==> config.mk <==
export PLATFORM = ihp-sg13g2
export DESIGN_NAME = weight_bram_reader
export DESIGN_NICKNAME = d
export VERILOG_FILES = /design/src/rtl/ann_weight_pkg.sv /design/src/rtl/weight_skid_buf.sv /design/src/rtl/weight_bram_reader.sv
export SDC_FILE = /design/constraint.sdc
export NUM_CORES = 1
export LEC_CHECK = 0
export ABC_AREA = 1
export BUFFER_PORTS_ARGS = -buffer_cell sg13g2_buf_1
export CORE_MARGIN = 25
export CORE_UTILIZATION = 34
export CTS_CLUSTER_SIZE = 6
export DETAILED_ROUTE_END_ITERATION = 16
export PLACE_DENSITY = 0.59
export SLEW_MARGIN = 5
export SYNTH_ARGS = -nofsm -noshare
export SYNTH_HDL_FRONTEND = slang
export SYNTH_SLANG_ARGS = --single-unit
export TNS_END_PERCENT = 5
==> constraint.sdc <==
create_clock -name CLK -period 1.6 [get_ports CLK]
set_input_delay 0.16 -clock CLK [delete_from_list [all_inputs] [get_ports CLK]]
set_output_delay 0.16 -clock CLK [all_outputs]
set_load 0.005 [all_outputs]
==> src/rtl/ann_weight_pkg.sv <==
// Shared constants and FSM state type for the weight BRAM read sequencer.
package ann_weight_pkg;

  localparam int unsigned W_DW    = 16;
  localparam int unsigned W_AW    = 5;
  localparam int unsigned W_DEPTH = 28;

  typedef enum logic [1:0] {
    IDLE  = 2'd0,
    RUN   = 2'd1,
    DRAIN = 2'd2,
    FIN   = 2'd3
  } rd_state_e;

endpackage

==> src/rtl/weight_skid_buf.sv <==
// Two-entry valid/ready buffer carrying {last, index, data} from the BRAM
// capture point to the MAC. The writer must never push into a full buffer.
module weight_skid_buf #(
  parameter int unsigned PW = 22
) (
  input  logic          i_clk,
  input  logic          i_rst,
  input  logic          i_push,
  input  logic [PW-1:0] i_data,
  input  logic          i_ready,
  output logic          o_valid,
  output logic [PW-1:0] o_data,
  output logic [1:0]    o_count
);

  logic [1:0][PW-1:0] r_mem;
  logic               r_wr_ptr;
  logic               r_rd_ptr;
  logic [1:0]         r_count;
  logic               w_pop;

  assign o_valid = (r_count != 2'd0);
  assign o_data  = r_mem[r_rd_ptr];
  assign o_count = r_count;
  assign w_pop   = o_valid && i_ready;

  always_ff @(posedge i_clk or posedge i_rst) begin
    if (i_rst) begin
      r_mem    <= '0;
      r_wr_ptr <= 1'b0;
      r_rd_ptr <= 1'b0;
      r_count  <= 2'd0;
    end else begin
      if (i_push) begin
        r_mem[r_wr_ptr] <= i_data;
        r_wr_ptr        <= ~r_wr_ptr;
      end
      if (w_pop) begin
        r_rd_ptr <= ~r_rd_ptr;
      end
      case ({i_push, w_pop})
        2'b10:   r_count <= r_count + 2'd1;
        2'b01:   r_count <= r_count - 2'd1;
        default: r_count <= r_count;
      endcase
    end
  end

endmodule

==> src/rtl/weight_bram_reader.sv <==
// Walks a wrapping address window of the per-neuron weight BRAM and streams
// each weight to the MAC. Optional stall counter: WEIGHT_BRAM_READER_STALL_CNT_EN.
module weight_bram_reader
  import ann_weight_pkg::*;
#(
  parameter int unsigned DW    = W_DW,
  parameter int unsigned AW    = W_AW,
  parameter int unsigned DEPTH = W_DEPTH
) (
  input  logic          CLK,
  input  logic          RST,
  input  logic          START,
  input  logic [AW-1:0] BASE,
  input  logic [AW:0]   COUNT,
  output logic          BUSY,
  output logic          DONE,
  output logic          BRAM_EN,
  output logic          BRAM_WE,
  output logic [AW-1:0] BRAM_ADDR,
  input  logic [DW-1:0] BRAM_DO,
  output logic [DW-1:0] W_DATA,
  output logic          W_VALID,
  input  logic          W_READY,
  output logic          W_LAST,
  output logic [AW-1:0] W_IDX
`ifdef WEIGHT_BRAM_READER_STALL_CNT_EN
  ,
  output logic [15:0]   STALL_CNT
`endif
);

  localparam int unsigned PW            = DW + AW + 1;
  localparam logic [AW:0]   LP_DEPTH     = (AW+1)'(DEPTH);
  localparam logic [AW:0]   LP_ONE       = (AW+1)'(1);
  localparam logic [AW-1:0] LP_LAST_ADDR = AW'(DEPTH - 1);

  rd_state_e     r_state;
  rd_state_e     w_state_nxt;

  logic          r_en;
  logic [AW-1:0] r_addr;
  logic [AW-1:0] r_next_addr;
  logic [AW:0]   r_rem;
  logic [AW-1:0] r_issue_idx;
  logic [AW-1:0] r_tag_idx;
  logic          r_tag_last;

  logic [AW-1:0] w_base_mod;
  logic [AW:0]   w_count_clamp;
  logic          w_start_acc;
  logic          w_pop;
  logic          w_issue;
  logic [1:0]    w_occ;
  logic [1:0]    w_occ_after;
  logic [PW-1:0] w_buf_out;

  assign w_base_mod    = AW'({1'b0, BASE} % LP_DEPTH);
  assign w_count_clamp = (COUNT > LP_DEPTH) ? LP_DEPTH : COUNT;
  assign w_start_acc   = (r_state == IDLE) && START;
  assign w_pop         = W_VALID && W_READY;
  assign w_occ_after   = w_occ - {1'b0, w_pop};

  // r_en marks the read whose data lands in the buffer at this edge, so it
  // counts as already occupying a slot when deciding the next issue.
  assign w_issue = (r_state == RUN) && (r_rem != '0) &&
                   ((3'(w_occ_after) + 3'(r_en)) <= 3'd1);

  always_ff @(posedge CLK or posedge RST) begin
    if (RST) begin
      r_state <= IDLE;
    end else begin
      r_state <= w_state_nxt;
    end
  end

  always_comb begin
    w_state_nxt = r_state;
    case (r_state)
      IDLE: begin
        if (START) begin
          w_state_nxt = (w_count_clamp == '0) ? FIN : RUN;
        end
      end
      RUN: begin
        if (w_issue && (r_rem == LP_ONE)) begin
          w_state_nxt = DRAIN;
        end
      end
      DRAIN: begin
        if (!r_en && (w_occ_after == 2'd0)) begin
          w_state_nxt = FIN;
        end
      end
      FIN:     w_state_nxt = IDLE;
      default: w_state_nxt = IDLE;
    endcase
  end

  assign BUSY = (r_state != IDLE);
  assign DONE = (r_state == FIN);

  always_ff @(posedge CLK or posedge RST) begin
    if (RST) begin
      r_en        <= 1'b0;
      r_addr      <= '0;
      r_next_addr <= '0;
      r_rem       <= '0;
      r_issue_idx <= '0;
      r_tag_idx   <= '0;
      r_tag_last  <= 1'b0;
    end else begin
      r_en <= w_issue;
      if (w_start_acc) begin
        r_next_addr <= w_base_mod;
        r_rem       <= w_count_clamp;
        r_issue_idx <= '0;
      end else if (w_issue) begin
        r_addr      <= r_next_addr;
        r_next_addr <= (r_next_addr == LP_LAST_ADDR) ? '0 : r_next_addr + 1'b1;
        r_rem       <= r_rem - 1'b1;
        r_issue_idx <= r_issue_idx + 1'b1;
        r_tag_idx   <= r_issue_idx;
        r_tag_last  <= (r_rem == LP_ONE);
      end
    end
  end

  assign BRAM_EN   = r_en;
  assign BRAM_WE   = 1'b0;
  assign BRAM_ADDR = r_addr;

  weight_skid_buf #(
    .PW (PW)
  ) u_skid (
    .i_clk   (CLK),
    .i_rst   (RST),
    .i_push  (r_en),
    .i_data  ({r_tag_last, r_tag_idx, BRAM_DO}),
    .i_ready (W_READY),
    .o_valid (W_VALID),
    .o_data  (w_buf_out),
    .o_count (w_occ)
  );

  assign W_DATA = w_buf_out[DW-1:0];
  assign W_IDX  = w_buf_out[DW +: AW];
  assign W_LAST = w_buf_out[PW-1];

`ifdef WEIGHT_BRAM_READER_STALL_CNT_EN
  logic [15:0] r_stall_cnt;

  always_ff @(posedge CLK or posedge RST) begin
    if (RST) begin
      r_stall_cnt <= '0;
    end else if (w_start_acc) begin
      r_stall_cnt <= '0;
    end else if (W_VALID && !W_READY && (r_stall_cnt != '1)) begin
      r_stall_cnt <= r_stall_cnt + 16'd1;
    end
  end

  assign STALL_CNT = r_stall_cnt;
`endif

endmodule

==> results of run 1 <==
logic make-up after synthesis:
group	after synthesis	share of synthesized area [%]
AOI/OAI and AO/OA	82	10.9
xor gates and xnor gates	5	1.05
buffers and inverters	75	8.51
DFF	78	55.5
muxes	22	5.80
other	1	0.105
and+or+nand+nor	152	18.1
metrics by stage:
step	setup WS (ns)	instance area, sq um	std cells
2_1_floorplan	0.554	6890	415
3_3_place_gp	0.463	7400	497
3_5_place_dp	0.400	7400	497
4_1_cts	0.297	8160	516
5_1_grt	0.231	8160	516
6_report	0.356	8160	516
worst paths after layout:
kind / to / cells past startpoint / slack [ns] / startpoint
max: W_DATA[0] / 3 / 0.36 / u_skid.r_rd_ptr$_DFFE_PP0P_
min: r_next_addr[0]$_DFFE_PP0P_ / 3 / 0.04 / BASE[0]
max reg2reg: r_next_addr[3]$_DFFE_PP0P_ / 8 / 0.39 / BRAM_EN$_DFF_PP0_
min reg2reg: r_rem[5]$_DFFE_PP0P_ / 2 / 0.28 / r_rem[5]$_DFFE_PP0P_
max in group asynchronous: r_next_addr[0]$_DFFE_PP0P_ / 4 / 0.98 / RST
min in group asynchronous: r_issue_idx[2]$_DFFE_PP0P_ / 2 / 0.10 / RST
metal layers:
layer   vias to the layer above  part of all wire (%)  track usage, %
Metal4                        0                  0.37               0
Metal2                     1267                    50            10.3
Metal1                     1605                     -               -
Metal5                        -                     0               0
Metal3                       16                    49            8.01
flip-flops by register name (all words and copies together) (netlist names):
| register | count |
|---|---|
| r_issue_idx | 5 |
| r_tag_idx | 5 |
| u_skid.r_mem | 44 |
| BRAM_ADDR | 5 |
| u_skid.r_rd_ptr | 1 |
| u_skid.r_wr_ptr | 1 |
| r_tag_last | 1 |
| u_skid.o_count | 2 |
| r_state | 2 |
| BRAM_EN | 1 |
| r_next_addr | 5 |
| r_rem | 6 |
layout make-up:
class / count / area [sq um] / area share (%)
flip-flops and latches: 78 / 3820 / 46.9
clock buffers: 17 / 749 / 9.19
tie cells: 1 / 7.26 / 0.0890
multi-input cells: 261 / 2470 / 30.3
repair buffers: 101 / 744 / 9.12
inverters: 56 / 352 / 4.32
clock inverters: 2 / 10.9 / 0.133
power groups by stage:
stage / clock network [W] / registers [W] / logic (W)
2_1_floorplan: 0 / 0.00418 / 0.00181
6_report: 0.00212 / 0.00425 / 0.00230
4_1_cts: 0.00216 / 0.00426 / 0.00237
3_5_place_dp: 0 / 0.00428 / 0.00235
3_3_place_gp: 0 / 0.00425 / 0.00231
5_1_grt: 0.00223 / 0.00433 / 0.00264
worst max-delay path, delay by kind of cell, from the launching register on:
kind	cells	cell delay, ns
flops	1	0.24
mux	1	0.22
buf+inv	2	0.35
cells in the final DEF (no fill, tap or decap), drive strengths merged:
cell type | synthesis | layout
nand3b | 2 | 2
a21oi | 8 | 8
xor2 | 2 | 2
nand2 | 95 | 95
inv | 56 | 58
nand2b | 4 | 4
and2 | 1 | 1
nand4 | 2 | 2
o21ai | 73 | 73
nor2 | 20 | 20
xnor2 | 3 | 3
dfrbpq | 78 | 78
buf | 19 | 118
nor3 | 8 | 8
tielo | 1 | 1
a22oi | 1 | 1
mux2 | 22 | 22
nand3 | 19 | 19
nor2b | 1 | 1
==> run metrics, run 1 <==
status=complete, but fails checks; violated checks=fanout limit; most common cell in the synthesized netlist=nand2_1; Critical Path Fanout Max=8; Tapcell Cnt=0; max_cap viols=0; post-cts hold buffer count=0; global route overflow=0; cell accounting for the most synthesized area=dfrbpq_1; DR WL Metal4=45 um; setup bufs post-CTS=0; DIE WIDTH=192 um; Synth Flop Type=dfrbpq_1; Slew Limit Headroom=90.1%; Final Slew Violations=0; Final Hold Vio Count=0; crit-path most repeated cell=buf_1; die area=37000 sq um; drt drc=0; Initial Utilization=34.8%; final worst-path cycle share=77.8%; internal power=0.00642 W; RD Place Congestion=0.519; Post-Syn Instances=415; Net Sw Frac=25.9%; Crit Path Class=flip-flop to output port; Syn Area/Cell=16.6 sq um; post-synth top area share=55.5%; Clock Latency Late Sink=0.29 ns; TNS Setup=0 ns; Netlist cell types=31; NetSw=0.00225 W; clock power share=24.4%; global-route wire length before repair=19.1 mm; Metal2 wire length=6.12 mm; Leak Pwr=773 nW; Syn Nets=446; largest net degree at the start of global routing=17; Detail Route Antenna Nets=0; Critical Path AT=1.08 ns; post-cts resize count=0; P per Cell Area=1060 nW/um^2; Worst-Margin Slew=0.247 ns; max-fanout violation count=1; clk_skew=0.0122 ns; fmax=804 MHz; clock tree buffer depth=2; critical path's slowest cell=buf_1; vias in the first global route=3099; Final Hold Slack=0.0402 ns; Final Total Pwr=0.00867 W; Synth top cells by count=nand2_1, dfrbpq_1, o21ai_1; post-DP HPWL=9.48 mm; unrepaired setup endpoints after global routing=no; DIE HEIGHT=192 um; CTS root buf=buf_8; fin crit period=1.24 ns; Seq cells post-synth=78; fin nets=547; cell breakdown of the critical path=buf_1, mux2_1, buf_1; CTS tree=done; Ports=63; clock sink total=78; CTS Buf Count=17; GRT Total Usage=4.53%; synthesized area=6890 sq um; mean routed wirelength per cell=23.6 um; Vias=2888; initial antenna violation count=0; routed vias/inst=5.60; Layout Utilization=41.2%; Filler cells=1236; post-synthesis sequential area ratio=55.5%; slowest stage delay, CP=0.26 ns; fraction of layout cells with a size suffix above 1=8.53%; # diodes=0; Metal3 WL=5.99 mm; area grow syn2layout=18.4%; Rows=37; CTS H-tree lvls=4; Post-Route WL=12.2 mm; Clk pin slew, worst setup/hold paths=0.03 ns; drt pass-1 iters=4; CP Data Required Time=1.44 ns; core box area=19800 sq um; critical path launch point type=flip-flop; Final setup viols=0; synthesis warning total=1; Initial DRC Count=106; min-delay worst type=input port to flip-flop; synth top area cells=dfrbpq_1, o21ai_1, nand2_1, mux2_1, inv_1; Reg power frac=49.0%; worst vdd ir=11600 uV; Worst Setup End Kind=output port; IO Port Bufs=61; combinational share of power=26.5%
(Power assumes the default switching activity.)
==> run 2: changes to the inputs <==
--- a/config.mk
+++ b/config.mk
@@ -11,7 +11,7 @@
 export CORE_UTILIZATION = 34
 export CTS_CLUSTER_SIZE = 6
 export DETAILED_ROUTE_END_ITERATION = 16
-export PLACE_DENSITY = 0.59
+export PLACE_DENSITY = 0.57
 export SLEW_MARGIN = 5
 export SYNTH_ARGS = -nofsm -noshare
 export SYNTH_HDL_FRONTEND = slang
==> constraint.sdc (replaced) <==
create_clock -name CLK -period 1.3 [get_ports CLK]
set_input_delay 0.13 -clock CLK [delete_from_list [all_inputs] [get_ports CLK]]
set_output_delay 0.13 -clock CLK [all_outputs]
set_load 0.005 [all_outputs]
==> run 2 against run 1 <==
Net effect:
- the flow still finishes with violations (fanout limit)
- cell area up 0.85%
- setup slack worse by 0.23 ns
- via count up 0.14%
- sequential share of layout area down 0.37 points
- sequential power up 23%
- critical endpoint is now r_next_addr[1]$_DFFE_PP0P_
- non-clock buffer count up 5
- total power up 23%
- global-route usage up 0.085 points
- combinational power up 23%
- clock-buffer cell count unchanged
==> run metrics, run 2 (synthesized netlist as in run 1, its figures left out) <==
CTS root buf=buf_8; post-DP HPWL=9.55 mm; mean routed wirelength per cell=23.3 um; Vias=2892; # diodes=0; Tapcell Cnt=0; min-delay worst type=input port to flip-flop; Final Slew Violations=0; Leak Pwr=769 nW; Metal2 Use GR=10.8%; CTS Buf Count=17; IO Port Bufs=61; commonest non-fill, non-tap cell in the layout=buf_1; routed vias/inst=5.55; Clk pin slew, worst setup/hold paths=0.03 ns; largest net degree at the start of global routing=17; GRT Total Usage=4.61%; Initial Utilization=34.8%; largest registers=u_skid.r_mem x44, r_rem x6; Critical Path Fanout Max=8; Crit Path Class=flip-flop to flip-flop; most flop-heavy register=u_skid.r_mem; CTS tree=done; violated checks=fanout limit; global route overflow=0; CP Data Required Time=1.46 ns; die area=37000 sq um; TNS Setup=0 ns; Post-Route WL=12.1 mm; vias in the first global route=3164; clock tree buffer depth=2; drt pass-1 iters=4; fin crit period=1.17 ns; commonest cells after routing, fill and taps aside=buf_1, nand2_1, dfrbpq_1, o21ai_1, inv_1; cell breakdown of the critical path=nand3_1, nand2_2, nor2_2, nand2_2, nand2_2, buf_1, nand2_1, o21ai_1; final worst-path cycle share=90.0%; max-fanout violation count=1; slowest stage delay, CP=0.25 ns; drt drc=0; core box area=19800 sq um; Final Total Pwr=0.0107 W; clk_skew=0.0144 ns; Critical Path AT=1.33 ns; fin nets=552; fraction of layout cells with a size suffix above 1=9.60%; Initial DRC Count=104; Final Hold Slack=0.0216 ns; Rows=37; global-route wire length before repair=19.4 mm; DIE WIDTH=192 um; Final setup viols=0; Final Hold Vio Count=0; Layout Utilization=41.5%; P per Cell Area=1300 nW/um^2; Worst Setup End Kind=flip-flop; setup bufs post-CTS=0; Largest register FFs=44; crit-path most repeated cell=nand2_2; RD Place Congestion=0.536; DIE HEIGHT=192 um; fmax=855 MHz; Metal4 Use GR=0%; Metal3 usage=7.93%; Slew Limit Headroom=90.8%; status=complete, but fails checks; unrepaired setup endpoints after global routing=no; Worst-Margin Slew=0.230 ns; worst vdd ir=19600 uV; Clock Latency Late Sink=0.30 ns; CTS H-tree lvls=4; Detail Route Antenna Nets=0; critical path launch point type=flip-flop; max_cap viols=0; critical path's slowest cell=dfrbpq_1; clock sink total=78; gr busiest metal=Metal2; initial antenna violation count=0; Ports=63; area grow syn2layout=19.4%
[run 2: cell types whose count changed in the layout (fill, tap and decap cells not counted)]
| cell | delta |
|---|---|
| buf_2 | +6 |
| buf_4 | -1 |
| dfrbpq_2 | +1 |
| dlygate4sd3_1 | +3 |
| dfrbpq_1 | -1 |
| buf_1 | -3 |
[run 2: worst paths after layout]
check,to,start,slack [ns],depth (start not counted)
worst max-delay path,r_next_addr[1]$_DFFE_PP0P_,BRAM_EN$_DFF_PP0_,0.13,8
worst min-delay path,u_skid.r_mem[25]$_DFFE_PP0P_,BRAM_DO[3],0.02,3
worst max register to register,r_next_addr[1]$_DFFE_PP0P_,BRAM_EN$_DFF_PP0_,0.13,8
worst min register to register,u_skid.r_mem[42]$_DFFE_PP0P_,u_skid.r_mem[42]$_DFFE_PP0P_,0.29,2
max in group asynchronous,u_skid.r_mem[9]$_DFFE_PP0P_,RST,0.80,4
min in group asynchronous,r_tag_last$_DFFE_PP0P_,RST,0.20,3
[run 2: final cells by class]
class	instances	area (sq um)
Clock inverter	2	10.9
Multi-Input combinational cell	261	2470
Inverter	56	352
Sequential cell	78	3820
Fill cell	1230	11600
Timing Repair Buffer	106	811
Clock buffer	17	749
Tie cell	1	7.26
[run 2: critical path, delay by kind of cell, from the launching register on]
kind | cells | cell delay, ns
simple gates | 6 | 0.56
flops | 1 | 0.25
buf+inv | 1 | 0.19
compound gates | 1 | 0.05
[run 2: where the power goes]
part	switching (W)	internal, W	total (W)
logic	0.00157	0.00127	0.00283
registers	0.000433	0.00481	0.00524
clock network	0.000783	0.00184	0.00263
[run 2: repair_timing]
item | in CTS | in global routing
endpoints found under the hold margin | 1 | 4
endpoints found under the setup margin | 0 | 15
gates resized for setup | 0 | 3
hold buffers | 1 | 2
[run 2: metal layers]
layer | share of wire, % | wire (um)
Metal5 | 0 | 0
Metal2 | 52 | 6340
Metal4 | 0.47 | 57
Metal3 | 47 | 5750
[run 2: metrics by stage]
| stage | std cells | area, sq um | setup slack [ns] |
|---|---|---|---|
| final | 521 | 8220 | 0.130 |
| after global routing | 521 | 8220 | 0.00853 |
| after CTS | 519 | 8190 | 0.0493 |
| after detailed placement | 499 | 7410 | 0.108 |
| after global placement | 499 | 7410 | 0.164 |
| after floorplan | 415 | 6890 | 0.284 |
==> run 3: changes to the inputs <==
--- a/config.mk
+++ b/config.mk
@@ -9,9 +9,9 @@
 export BUFFER_PORTS_ARGS = -buffer_cell sg13g2_buf_1
 export CORE_MARGIN = 25
 export CORE_UTILIZATION = 34
+export CTS_BUF_LIST = sg13g2_buf_8 sg13g2_buf_16
 export CTS_CLUSTER_SIZE = 6
 export DETAILED_ROUTE_END_ITERATION = 16
-export PLACE_DENSITY = 0.57
 export SLEW_MARGIN = 5
 export SYNTH_ARGS = -nofsm -noshare
 export SYNTH_HDL_FRONTEND = slang
==> run 3 against run 2 <==
Net effect:
- the flow still finishes with violations (fanout limit)
- via count is 0.14% higher
- sequential cell count stayed put
- die area stayed put
- maximum frequency is 1.9% higher
- core utilization is 0.12 points lower
- cell area is 0.29% lower
- global-route usage is 0.14 points lower
- clock skew is 0.010 ns lower
- clock power hardly changed
- combinational power is 2% higher
==> run metrics, run 3 (synthesized netlist as in run 1, its figures left out) <==
combinational share of power=26.9%; DIE WIDTH=192 um; DR WL Metal4=70 um; register area=3820 sq um; crit path launch=u_skid.r_rd_ptr$_DFFE_PP0P_; Multi-input gate area=2470 sq um; Largest register FFs=44; CTS H-tree lvls=4; internal power=0.00795 W; unrepaired setup endpoints after global routing=no; cell depth of the worst flop-to-flop path=8; hold_sp=BASE[0]; fin crit period=1.15 ns; Worst Setup End Kind=output port; IO Port Bufs=61; R2R Path End=BRAM_ADDR[4]$_DFFE_PP0P_; Rows=37; drt drc=0; worst path bufs/invs=2; Top delay family on crit path=buffers and inverters; max-fanout violation count=1; CTS Buf Count=17; Tapcell Cnt=0; core box area=19800 sq um; final worst-path cycle share=88.3%; CTS tree=done; area grow syn2layout=19.1%; RD Place Congestion=0.547; vias in the first global route=3091; slowest stage delay, CP=0.25 ns; Metal3 WL=5.79 mm; Ports=63; post-DP HPWL=9.30 mm; fraction of layout cells with a size suffix above 1=10.3%; Filler cells=1222; TNS Setup=0 ns; fmax=871 MHz; clock tree buffer depth=2; post-cts hold buffer count=0; routed vias/inst=5.61; violated checks=fanout limit; Critical Path AT=1.02 ns; clock sink total=78; Clk pin slew, worst setup/hold paths=0.03 ns; critical path launch point type=flip-flop; Worst R2R Setup Slack=0.15 ns; commonest non-fill, non-tap cell in the layout=nand2_1; clock power share=24.4%; Critical Path Sink=W_IDX[3]; worst vdd ir=15200 uV; Crit Path Class=flip-flop to output port; R2R Path Start=BRAM_EN$_DFF_PP0_; Worst-Margin Slew=0.224 ns; Initial DRC Count=107; PnR worst setup slack=0.152 ns; initial antenna violation count=0; Net Sw Frac=25.9%; Final Total Pwr=0.0107 W; Leak Pwr=774 nW; commonest cells after routing, fill and taps aside=nand2_1, buf_1, dfrbpq_1, o21ai_1, inv_1; # diodes=0; P per Cell Area=1310 nW/um^2; Detail Route Antenna Nets=0; largest registers=u_skid.r_mem x44, r_rem x6; Metal2 wire length=6.03 mm; Final Slew Violations=0; NetSw=0.00278 W; Initial Utilization=34.8%; global route overflow=0; Critical Path Fanout Max=5; Clock Latency Late Sink=0.29 ns; Final setup viols=0; cell breakdown of the critical path=buf_1, mux2_1, buf_1; GRT Total Usage=4.47%; largest net degree at the start of global routing=17; die area=37000 sq um; cell count along the critical path=3; Layout Utilization=41.4%; crit-path most repeated cell=buf_1; fin nets=547; Final Hold Slack=0.0169 ns; drt pass-1 iters=4; global-route wire length before repair=18.9 mm; Slew Limit Headroom=91.1%; min-delay worst type=input port to flip-flop; Reg power frac=48.8%; critical path's slowest cell=dfrbpq_1; CP Data Required Time=1.17 ns; Final Hold Vio Count=0; DIE HEIGHT=192 um; most flop-heavy register=u_skid.r_mem; max_cap viols=0; mean routed wirelength per cell=23.0 um; status=complete, but fails checks; CTS root buf=buf_8; clk_skew=0.00431 ns; pre-CTS setup slack=0.146 ns; Vias=2896; Post-Route WL=11.9 mm
[run 3: cell types whose count changed in the layout (fill, tap and decap cells not counted)]
| cell | previous run | this run |
|---|---|---|
| buf_1 | 95 | 89 |
| buf_4 | 0 | 1 |
| dfrbpq_2 | 1 | 0 |
| buf_8 | 1 | 3 |
| dlygate4sd3_1 | 3 | 0 |
| dfrbpq_1 | 77 | 78 |
| buf_2 | 8 | 9 |
[run 3: how the worst min path moves through the flow]
stage                                       end  cells after the start
floorplan            r_next_addr[0]$_DFFE_PP0P_                      2
global placement    u_skid.r_wr_ptr$_DFFE_PP0P_                      1
detailed placement         r_rem[5]$_DFFE_PP0P_                      2
CTS                  r_next_addr[0]$_DFFE_PP0P_                      3
global route         r_next_addr[0]$_DFFE_PP0P_                      3
finish               r_next_addr[0]$_DFFE_PP0P_                      3
[run 3: through the flow]
stage          cells  cell area (sq um)
3_5_place_dp     497               7440
3_3_place_gp     497               7440
5_1_grt          516               8200
6_report         516               8200
2_1_floorplan    415               6890
4_1_cts          516               8200
[run 3: area by class of cell]
| class | instances | area share, % |
|---|---|---|
| Clock buffer | 17 | 9.14 |
| Sequential cell | 78 | 46.6 |
| Inverter | 56 | 4.29 |
| Timing Repair Buffer | 101 | 9.62 |
| Multi-Input combinational cell | 261 | 30.1 |
| Tie cell | 1 | 0.0885 |
| Clock inverter | 2 | 0.133 |
[run 3: timing repair]
| item | 4_1_cts | 5_1_grt |
|---|---|---|
| setup buffers | 0 | 0 |
| gates resized for setup | 0 | 2 |
| setup endpoints to repair | 0 | 16 |
| hold endpoints to repair | 0 | 0 |
[run 3: power by group through the flow]
stage	clock (W)	combinational [W]	sequential (W)
floorplan	0	0.00223	0.00514
global placement	0	0.00287	0.00523
detailed placement	0	0.00293	0.00525
CTS	0.00266	0.00295	0.00523
global route	0.00275	0.00328	0.00532
finish	0.00262	0.00288	0.00523
[run 3: worst reg2reg max path, stage delays in order, from the launching register on]
cell and delay (ns):
dfrbpq_1 0.24, nand3_1 0.18, nand2_2 0.06, nor2_2 0.04, nand2_2 0.04, buf_2 0.14
buf_1 0.19, nand2_1 0.08, o21ai_1 0.05
[run 3: layer usage]
| layer | part of all wire [%] | vias up | global-route usage, % |
|---|---|---|---|
| Metal5 | 0 | - | 0 |
| Metal4 | 0.59 | 0 | 0 |
| Metal3 | 49 | 18 | 7.74 |
| Metal2 | 51 | 1275 | 10.4 |
| Metal1 | - | 1603 | - |
